## src/rtl/led_cube_frame_scanner.sv

```systemverilog
// Receives 64-byte LED cube frames after a sync byte and scans a double-buffered copy onto the
// latch/layer bus. Optional macro RX_TIMEOUT_EN drops a partial frame after an inter-byte timeout.
module led_cube_frame_scanner #(
  parameter logic [7:0] SYNC_BYTE      = 8'hA5,
  parameter int         SETUP_CYCLES   = 2,
  parameter int         PULSE_CYCLES   = 2,
  parameter int         ON_CYCLES      = 50000,
  parameter int         TIMEOUT_CYCLES = 500000
) (
  input  logic       clock_sink_clk,
  input  logic       reset_sink_reset,
  input  logic [7:0] byte_data,
  input  logic       byte_valid,
  input  logic       scan_en,
  output logic [7:0] layers_out,
  output logic [7:0] latches_out,
  output logic [7:0] data_out,
  output logic [5:0] rx_index,
  output logic       frame_pending,
  output logic [7:0] frame_count
);

  localparam int MAX_A = (ON_CYCLES > SETUP_CYCLES) ? ON_CYCLES : SETUP_CYCLES;
  localparam int MAX_C = (MAX_A > PULSE_CYCLES) ? MAX_A : PULSE_CYCLES;
  localparam int CNT_W = $clog2(MAX_C + 1);

  typedef enum logic {RX_HUNT, RX_DATA} rx_state_t;
  typedef enum logic [2:0] {SC_BLANK, SC_SETUP, SC_LATCH, SC_HOLD, SC_ON} scan_state_t;

  rx_state_t   rx_state;
  scan_state_t scan_state;
  logic [7:0]  back_buf  [64];
  logic [7:0]  front_buf [64];
  logic [2:0]  layer;
  logic [2:0]  row;
  logic [2:0]  row_next;
  logic [CNT_W-1:0] cnt;
  logic        swap;
  logic        rx_write;

  assign row_next = row + 3'd1;
  assign rx_write = (rx_state == RX_DATA) && byte_valid;
  // Swaps only at the top of layer 0 so a frame is never shown half old, half new.
  assign swap     = (scan_state == SC_BLANK) && (layer == 3'd0) && frame_pending;

  always_ff @(posedge clock_sink_clk) begin
    if (!reset_sink_reset && rx_write) back_buf[rx_index] <= byte_data;
  end

  always_ff @(posedge clock_sink_clk) begin
    if (reset_sink_reset) begin
      for (int i = 0; i < 64; i++) front_buf[i] <= 8'h00;
    end else if (swap) begin
      for (int i = 0; i < 64; i++) front_buf[i] <= back_buf[i];
    end
  end

`ifdef RX_TIMEOUT_EN
  localparam int TMO_W = $clog2(TIMEOUT_CYCLES + 1);
  logic [TMO_W-1:0] idle_cnt;
`endif

  // A completing write sets pending after the swap clear, so a frame finishing on a swap cycle waits.
  always_ff @(posedge clock_sink_clk) begin
    if (reset_sink_reset) begin
      rx_state      <= RX_HUNT;
      rx_index      <= 6'd0;
      frame_pending <= 1'b0;
      frame_count   <= 8'd0;
`ifdef RX_TIMEOUT_EN
      idle_cnt      <= '0;
`endif
    end else begin
      if (swap) begin
        frame_pending <= 1'b0;
        frame_count   <= frame_count + 8'd1;
      end
      case (rx_state)
        RX_HUNT: begin
          if (byte_valid && byte_data == SYNC_BYTE) begin
            rx_state <= RX_DATA;
            rx_index <= 6'd0;
`ifdef RX_TIMEOUT_EN
            idle_cnt <= '0;
`endif
          end
        end
        RX_DATA: begin
          if (byte_valid) begin
`ifdef RX_TIMEOUT_EN
            idle_cnt <= '0;
`endif
            if (rx_index == 6'd63) begin
              frame_pending <= 1'b1;
              rx_index      <= 6'd0;
              rx_state      <= RX_HUNT;
            end else begin
              rx_index <= rx_index + 6'd1;
            end
          end
`ifdef RX_TIMEOUT_EN
          else if (idle_cnt == TMO_W'(TIMEOUT_CYCLES - 1)) begin
            rx_index <= 6'd0;
            rx_state <= RX_HUNT;
          end else begin
            idle_cnt <= idle_cnt + 1'b1;
          end
`endif
        end
        default: rx_state <= RX_HUNT;
      endcase
    end
  end

  always_ff @(posedge clock_sink_clk) begin
    if (reset_sink_reset || !scan_en) begin
      scan_state  <= SC_BLANK;
      layer       <= 3'd0;
      row         <= 3'd0;
      cnt         <= '0;
      layers_out  <= 8'h00;
      latches_out <= 8'h00;
      data_out    <= 8'h00;
    end else begin
      case (scan_state)
        SC_BLANK: begin
          scan_state  <= SC_SETUP;
          cnt         <= '0;
          layers_out  <= 8'h00;
          latches_out <= 8'h00;
          data_out    <= swap ? back_buf[{layer, row}] : front_buf[{layer, row}];
        end
        SC_SETUP: begin
          if (cnt == CNT_W'(SETUP_CYCLES - 1)) begin
            scan_state  <= SC_LATCH;
            cnt         <= '0;
            latches_out <= 8'h01 << row;
          end else begin
            cnt <= cnt + 1'b1;
          end
        end
        SC_LATCH: begin
          if (cnt == CNT_W'(PULSE_CYCLES - 1)) begin
            scan_state  <= SC_HOLD;
            cnt         <= '0;
            latches_out <= 8'h00;
          end else begin
            cnt <= cnt + 1'b1;
          end
        end
        SC_HOLD: begin
          row <= row_next;
          cnt <= '0;
          if (row == 3'd7) begin
            scan_state <= SC_ON;
            layers_out <= 8'h01 << layer;
          end else begin
            scan_state <= SC_SETUP;
            data_out   <= front_buf[{layer, row_next}];
          end
        end
        SC_ON: begin
          if (cnt == CNT_W'(ON_CYCLES - 1)) begin
            scan_state <= SC_BLANK;
            cnt        <= '0;
            layers_out <= 8'h00;
            layer      <= layer + 3'd1;
          end else begin
            cnt <= cnt + 1'b1;
          end
        end
        default: scan_state <= SC_BLANK;
      endcase
    end
  end

endmodule

```

## config.mk

```make
export PLATFORM = ihp-sg13g2
export DESIGN_NAME = led_cube_frame_scanner
export DESIGN_NICKNAME = d
export VERILOG_FILES = /design/src/rtl/led_cube_frame_scanner.sv
export SDC_FILE = /design/constraint.sdc
export NUM_CORES = 1
export LEC_CHECK = 0
export ABC_AREA = 1
export BUFFER_PORTS_ARGS = -buffer_cell sg13g2_buf_2
export CORE_ASPECT_RATIO = 1.1
export CORE_MARGIN = 25
export CORE_UTILIZATION = 25
export CTS_CLUSTER_SIZE = 7
export DETAILED_ROUTE_END_ITERATION = 8
export PLACE_DENSITY = 0.45
export SLEW_MARGIN = 20
export SYNTH_ARGS = -nofsm -noshare
export SYNTH_HDL_FRONTEND = slang
export SYNTH_SLANG_ARGS = --single-unit
```

## constraint.sdc

```tcl
create_clock -name clock_sink_clk -period 3.49 [get_ports clock_sink_clk]
set_clock_uncertainty 0.15 [all_clocks]
set_input_delay 0.698 -clock clock_sink_clk [delete_from_list [all_inputs] [get_ports clock_sink_clk]]
set_output_delay 0.698 -clock clock_sink_clk [all_outputs]
set_load 0.02 [all_outputs]
```

==> results of run 1 <==
worst min-delay path, stage by stage, from the launching register on:
cell	delay, ns
dfrbpq_1	0.17
nand2_1	0.04
o21ai_1	0.04
layer usage:
| layer | track usage (%) | up-vias |
|---|---|---|
| Metal5 | 0 | - |
| Metal4 | 0.254 | 6 |
| Metal3 | 13.1 | 1047 |
| Metal2 | 16.8 | 21200 |
| Metal1 | - | 23600 |
synth_stat cells, types with 5 or more instances:
library cell and number:
a21oi_1 123, a22oi_1 208, and2_1 6, and3_1 5, buf_1 102, buf_2 210
buf_4 131, buf_8 84, dfrbpq_1 1089, inv_1 586, inv_2 6, inv_4 6
nand2_1 1809, nand2_2 7, nand3_1 163, nand4_1 22, nor2_1 479, nor2_2 9
nor2b_1 58, nor2b_2 7, nor3_1 81, nor4_1 7, o21ai_1 1215
power by group:
part | internal, uW | switching, uW
combinational | 84.2 | 428
sequential | 17000 | 16.4
clock | 8730 | 4310
total | 25800 | 4750
cells by family after synthesis:
| family | count (synthesis) |
|---|---|
| and+or+nand+nor | 2656 |
| AOI/OAI and AO/OA | 1554 |
| buffers and inverters | 1125 |
| DFF | 1089 |
| other | 1 |
registers in the layout (all words and copies together) (netlist names):
register / cells
layers_out: 8
row: 3
frame_count: 8
back_buf: 512
front_buf: 512
frame_pending: 1
cnt: 16
rx_index: 6
scan_state: 3
latches_out: 8
data_out: 8
rx_state: 1
layer: 3
final cells by class:
class | count | area, sq um | share of cell area, %
timing repair buffer | 802 | 6540 | 5.68
tie | 1089 | 7900 | 6.86
multi-input combinational | 4210 | 34600 | 30.0
sequential | 1089 | 53300 | 46.3
antenna | 2 | 10.9 | 0.00945
clock buffer | 210 | 9500 | 8.25
inverter | 598 | 3300 | 2.86
stage by stage:
step           cells  util [%]  setup slack, ns
2_1_floorplan   7513         -             1.65
3_3_place_gp    7787      27.1            0.440
3_5_place_dp    7788      27.1            0.430
4_1_cts         7998      29.6            0.468
5_1_grt         7998      29.6            0.270
6_report        8000      29.6            0.434
how the worst min path moves through the flow:
stage                    start          endpoint  slack, ns  depth (start not counted)
2_1_floorplan  back_buf[33][0]  front_buf[33][0]       0.12                          2
3_3_place_gp   back_buf[49][4]  front_buf[49][4]       0.12                          2
3_5_place_dp   back_buf[28][6]  front_buf[28][6]       0.13                          2
4_1_cts        back_buf[28][6]  front_buf[28][6]       0.11                          2
5_1_grt        back_buf[53][4]  front_buf[53][4]       0.07                          2
6_report       back_buf[53][4]  front_buf[53][4]       0.12                          2
==> impl_metrics.py, run 1 <==
metrics = {
    "status": {
        "status": "finished with violations",
        "violations": "fanout limit",
    },
    "cts": {
        "cts_max_path_buffers": 4,
        "cts.clk_slew.worst_paths_ns": 0.03,
        "cts_setup_buffers": 0,
        "root_buffer": "buf_16",
        "cts_hold_buf": 0,
        "cts.sinks": 1089,
        "cts_tree": "done",
        "cts_resized": 0,
        "htreeDepth": 5,
        "cts_buffers": 205,
        "clkLatencyLatePin_ns": 0.45,
    },
    "cells_and_area": {
        "final_common_cell": "nand2_1",
        "layout_common_cells": "nand2_1, o21ai_1, dfrbpq_1, tiehi, buf_1",
        "final_area_sq_mm": 0.115,
        "drive_above_1_share_pct": 5.40,
        "nNetsFinal": 8007,
        "final.fill_count": 26400,
        "area_delta_synth_final_pct": 17.8,
    },
    "grt": {
        "grt_use_total_pct": 7.45,
        "grt_overflow": 0,
        "grt_max_degree": 17,
        "grt_pass1_wl_um": 379000,
        "grt_pass1_vias": 46700,
        "antenna_found_initial": 4,
    },
    "power_and_ir_drop": {
        "powerDensity_mw_per_mm2": 265,
        "max-vdd-ir-drop_mv": 27.9,
        "total_power_uw": 30500,
        "p_leak_uw": 17.6,
    },
    "detailed_routing": {
        "drc": 0,
        "post_drt_wl_per_cell_um": 33.7,
        "wl_metal4_um": 9110,
        "vias": 45900,
        "wl_metal3_um": 128000,
        "dr.max_layer_used": "Metal5",
        "viasPerCell": 5.73,
        "dr.pass1.iters": 5,
        "wirelength_metal2_um": 132000,
        "wl_um": 269000,
        "detail-route-antenna-nets": 0,
        "drtIter0Drc": 2695,
    },
    "sta": {
        "tightest_slew_ns": 0.776,
        "whs_ns": 0.121,
        "drv_fanout": 1,
        "hold_viol_final": 0,
        "fmax_mhz": 327,
        "slew_viol_final": 0,
        "fin_crit_sh_pct": 87.6,
        "slew_headroom_pct": 69.0,
        "rsz0062_at_grt": "no",
        "finalSetupViolCount": 0,
        "fin_crit_ns": 3.06,
        "setup_total_negative_slack_ns": 0,
    },
    "placement": {
        "postPlaceCellArea_sq_mm": 0.106,
        "hpwl_um": 211000,
        "gp_congestion": 0.481,
        "portBuffers": 50,
    },
    "synthesis": {
        "syn_inst": 6425,
        "synth.top_cells.by_area": "dfrbpq_1, nand2_1, o21ai_1, nor2_1, inv_1",
        "synth-simple-area-share_pct": 20.5,
        "synth_top_cell_area_share_pct": 54.6,
        "synth-xor-area-share_pct": 0,
        "synthMuxAreaShare_pct": 0,
        "synth_compound_area_share_pct": 14.8,
        "synth_comb_area_leader": "simple AND/OR/NAND/NOR gates",
        "yosys_warnings": 1,
        "syn_area_sq_mm": 0.0978,
        "avgSynthCellArea_sq_um": 15.2,
        "synthFlopType": "dfrbpq_1",
        "synth_cell_types": 29,
        "yosysTopAreaCell": "dfrbpq_1",
        "yosysSeqAreaShare_pct": 54.6,
        "synth-seq-cells": 1089,
    },
    "worst_hold_path": {
        "hold_path_class": "flip-flop to flip-flop",
    },
    "critical_path": {
        "path_depth": 13,
        "worstPathMaxFanout": 8,
        "reg2reg_slack_ns": 0.43,
        "cp-endpoint": "data_out[4]",
        "reg2reg_depth": 13,
        "startpoint": "row[1]",
        "path_buf_inv": 2,
        "worstPathCellList": "nor2_1 > inv_1 > buf_2 > nor2_1 > nor2_1 > nand2_1 > nor2b_1 > nor2_1 > nand3_1 > nand2_1 > nand2_1 > nand2_1 > a21oi_1",
        "reg2reg_from": "row[1]",
        "critPathMaxStageDelay_ns": 0.63,
        "critical_path_required_ns": 3.65,
        "critical-path-top-delay-family": "simple AND/OR/NAND/NOR gates",
        "cp-end-kind": "flip-flop",
        "path_class": "flip-flop to flip-flop",
        "critical_path.slowest_cell": "nor2_1",
        "crit_path_start_kind": "flip-flop",
        "reg2reg_to": "data_out[4]",
        "arrival_ns": 3.22,
    },
    "floorplan": {
        "nWellTaps": 0,
        "die_height_um": 706,
        "ioPinCount": 51,
        "initial_core_util_pct": 25.1,
        "die_x_um": 646,
        "die-area_sq_mm": 0.456,
        "coreArea_sq_mm": 0.390,
        "row_count": 173,
    },
    "flow_run": {
        "drv_cap": 0,
    },
}
(Power assumes the default switching activity.)
==> inputs of run 2 (changes only) <==
- BUFFER_PORTS_ARGS: -buffer_cell sg13g2_buf_2 -> -buffer_cell sg13g2_buf_4
==> run 2 against run 1 <==
The run still ends with fanout limit unresolved. Final cell count unchanged. Clock-buffer cell count unchanged. Combinational power increased by 4.3%. Cell area rose by 0.38%. Worst hold slack better by 0.0093 ns. Register-to-register slack improved by 0.47 ns. Non-clock buffer count increased by 2. Sequential power hardly changed. Largest power group unchanged.
==> impl_metrics.py, run 2 (synthesis gave the netlist of run 1 again) <==
metrics = {
    "status": {
        "violations": "fanout limit",
        "status": "finished with violations",
    },
    "floorplan": {
        "die-area_sq_mm": 0.456,
        "nWellTaps": 0,
        "die_height_um": 706,
        "die_x_um": 646,
        "row_count": 173,
        "initial_core_util_pct": 25.1,
        "coreArea_sq_mm": 0.390,
        "ioPinCount": 51,
    },
    "critical_path": {
        "reg2reg_to": "data_out[4]",
        "reg2reg_depth": 14,
        "worstPathCellList": "buf_1 > nor2_1 > buf_4 > buf_2 > buf_1 > nand2_1 > nand3_1 > nor2b_1 > nor2_1 > nand3_1 > nand2_1 > nand2_1 > nand2_1 > a21oi_1",
        "path_buf_inv": 4,
        "crit_path_start_kind": "flip-flop",
        "path_class": "flip-flop to flip-flop",
        "arrival_ns": 2.76,
        "critical_path.slowest_cell": "buf_4",
        "critPathMaxStageDelay_ns": 0.26,
        "critical_path_required_ns": 3.66,
        "worstPathMaxFanout": 8,
        "reg2reg_from": "row[0]",
        "critical-path-top-delay-family": "simple AND/OR/NAND/NOR gates",
        "cp-end-kind": "flip-flop",
        "cp_common_cell": "nand2_1",
        "reg2reg_slack_ns": 0.91,
    },
    "placement": {
        "portBuffers": 50,
        "gp_congestion": 0.488,
        "hpwl_um": 215000,
    },
    "power_and_ir_drop": {
        "total_power_uw": 30500,
        "max-vdd-ir-drop_mv": 13.2,
        "powerDensity_mw_per_mm2": 264,
        "p_leak_uw": 17.6,
    },
    "grt": {
        "grt_use_total_pct": 7.58,
        "grt_overflow": 0,
        "grt_pass1_wl_um": 386000,
        "grt_max_degree": 17,
        "antenna_found_initial": 9,
        "grt_pass1_vias": 47100,
    },
    "sta": {
        "hold_viol_final": 0,
        "setup_total_negative_slack_ns": 0,
        "tightest_slew_ns": 0.739,
        "slew_viol_final": 0,
        "rsz0062_at_grt": "no",
        "slew_headroom_pct": 70.5,
        "drv_fanout": 1,
        "fmax_mhz": 387,
        "finalSetupViolCount": 0,
        "fin_crit_ns": 2.58,
        "fin_crit_sh_pct": 74.0,
    },
    "cts": {
        "cts_tree": "done",
        "htreeDepth": 5,
        "cts.sinks": 1089,
        "cts_resized": 0,
        "cts_buffers": 205,
        "cts_setup_buffers": 0,
        "cts.clk_slew.worst_paths_ns": 0.03,
        "clkLatencyLatePin_ns": 0.45,
        "cts_hold_buf": 0,
        "root_buffer": "buf_16",
        "cts_max_path_buffers": 4,
    },
    "worst_hold_path": {
        "min_delay_path_depth": 2,
        "hold_path_class": "flip-flop to flip-flop",
        "worstHoldEndpoint": "front_buf[53][7]",
        "min_from": "back_buf[53][7]",
    },
    "flow_run": {
        "drv_cap": 0,
    },
    "cells_and_area": {
        "area_delta_synth_final_pct": 18.3,
        "drive_above_1_share_pct": 5.74,
        "final.fill_count": 26300,
        "nNetsFinal": 8009,
        "largestRegisters": "back_buf: 512 flops, front_buf: 512 flops, cnt: 16 flops",
        "num_antenna_cells": 0,
        "final_common_cell": "nand2_1",
        "multi_input_area_sq_mm": 0.0346,
        "layout_common_cells": "nand2_1, o21ai_1, dfrbpq_1, tiehi, buf_1",
        "register_area_sq_mm": 0.0533,
    },
    "detailed_routing": {
        "wl_um": 274000,
        "detail-route-antenna-nets": 0,
        "drc": 0,
        "dr.pass1.iters": 5,
        "post_drt_wl_per_cell_um": 34.2,
        "drtIter0Drc": 2708,
        "vias": 46100,
        "viasPerCell": 5.76,
    },
}
==> run 2: cell types whose count changed in the layout (fill, tap and decap cells not counted) <==
cell / change
buf_4: +39
buf_2: -24
buf_8: +12
antennanp: -2
buf_1: -25
==> run 2: report_power, final <==
part / switching, uW / total [uW] / internal, uW
Clock: 4290 / 13000 / 8730
Combinational: 433 / 534 / 100
Sequential: 17.6 / 17000 / 17000
==> run 2: final cells by class <==
cell class              instances  share of cell area, %
multi-input cells            4210                   29.9
inverters                     598                   2.85
repair buffers                804                   6.05
flip-flops and latches       1089                   46.1
clock buffers                 210                   8.22
tie cells                    1089                   6.83
==> run 2: worst reg2reg max path, delay by kind of cell, from the launching register on <==
kind / cells / stage delay (ns)
AOI/OAI and AO/OA: 1 / 0.07
buffers and inverters: 4 / 0.83
DFF: 1 / 0.24
and+or+nand+nor: 9 / 1.17
==> run 2: worst max-delay path by stage <==
stage / startpoint / end / slack, ns / cells after the start
CTS: row[1] / data_out[7] / 0.91 / 17
global placement: reset_sink_reset / back_buf[61][7] / 0.75 / 12
detailed placement: reset_sink_reset / back_buf[61][7] / 0.75 / 12
global route: row[1] / data_out[7] / 0.63 / 17
floorplan: reset_sink_reset / back_buf[25][0] / 1.65 / 11
finish: row[0] / data_out[4] / 0.91 / 14
==> run 2: per-layer routing <==
metal	routed length (um)	GRT usage, %	vias to the layer above
Metal1	-	-	23600
Metal2	132000	17.0	21300
Metal3	131000	13.3	1092
Metal4	10400	0.179	25
Metal5	663	0.0516	-
==> run 2: through the flow <==
step	worst slack (ns)	hold WS, ns	cells	util [%]	area [sq um]
after global routing	0.628	0.137	8000	29.7	116000
after CTS	0.909	0.119	8000	29.7	116000
after global placement	0.753	0.123	7790	27.2	106000
after floorplan	1.65	0.117	7513	-	106000
after detailed placement	0.747	0.125	7790	27.2	106000
final	0.906	0.130	8000	29.7	116000
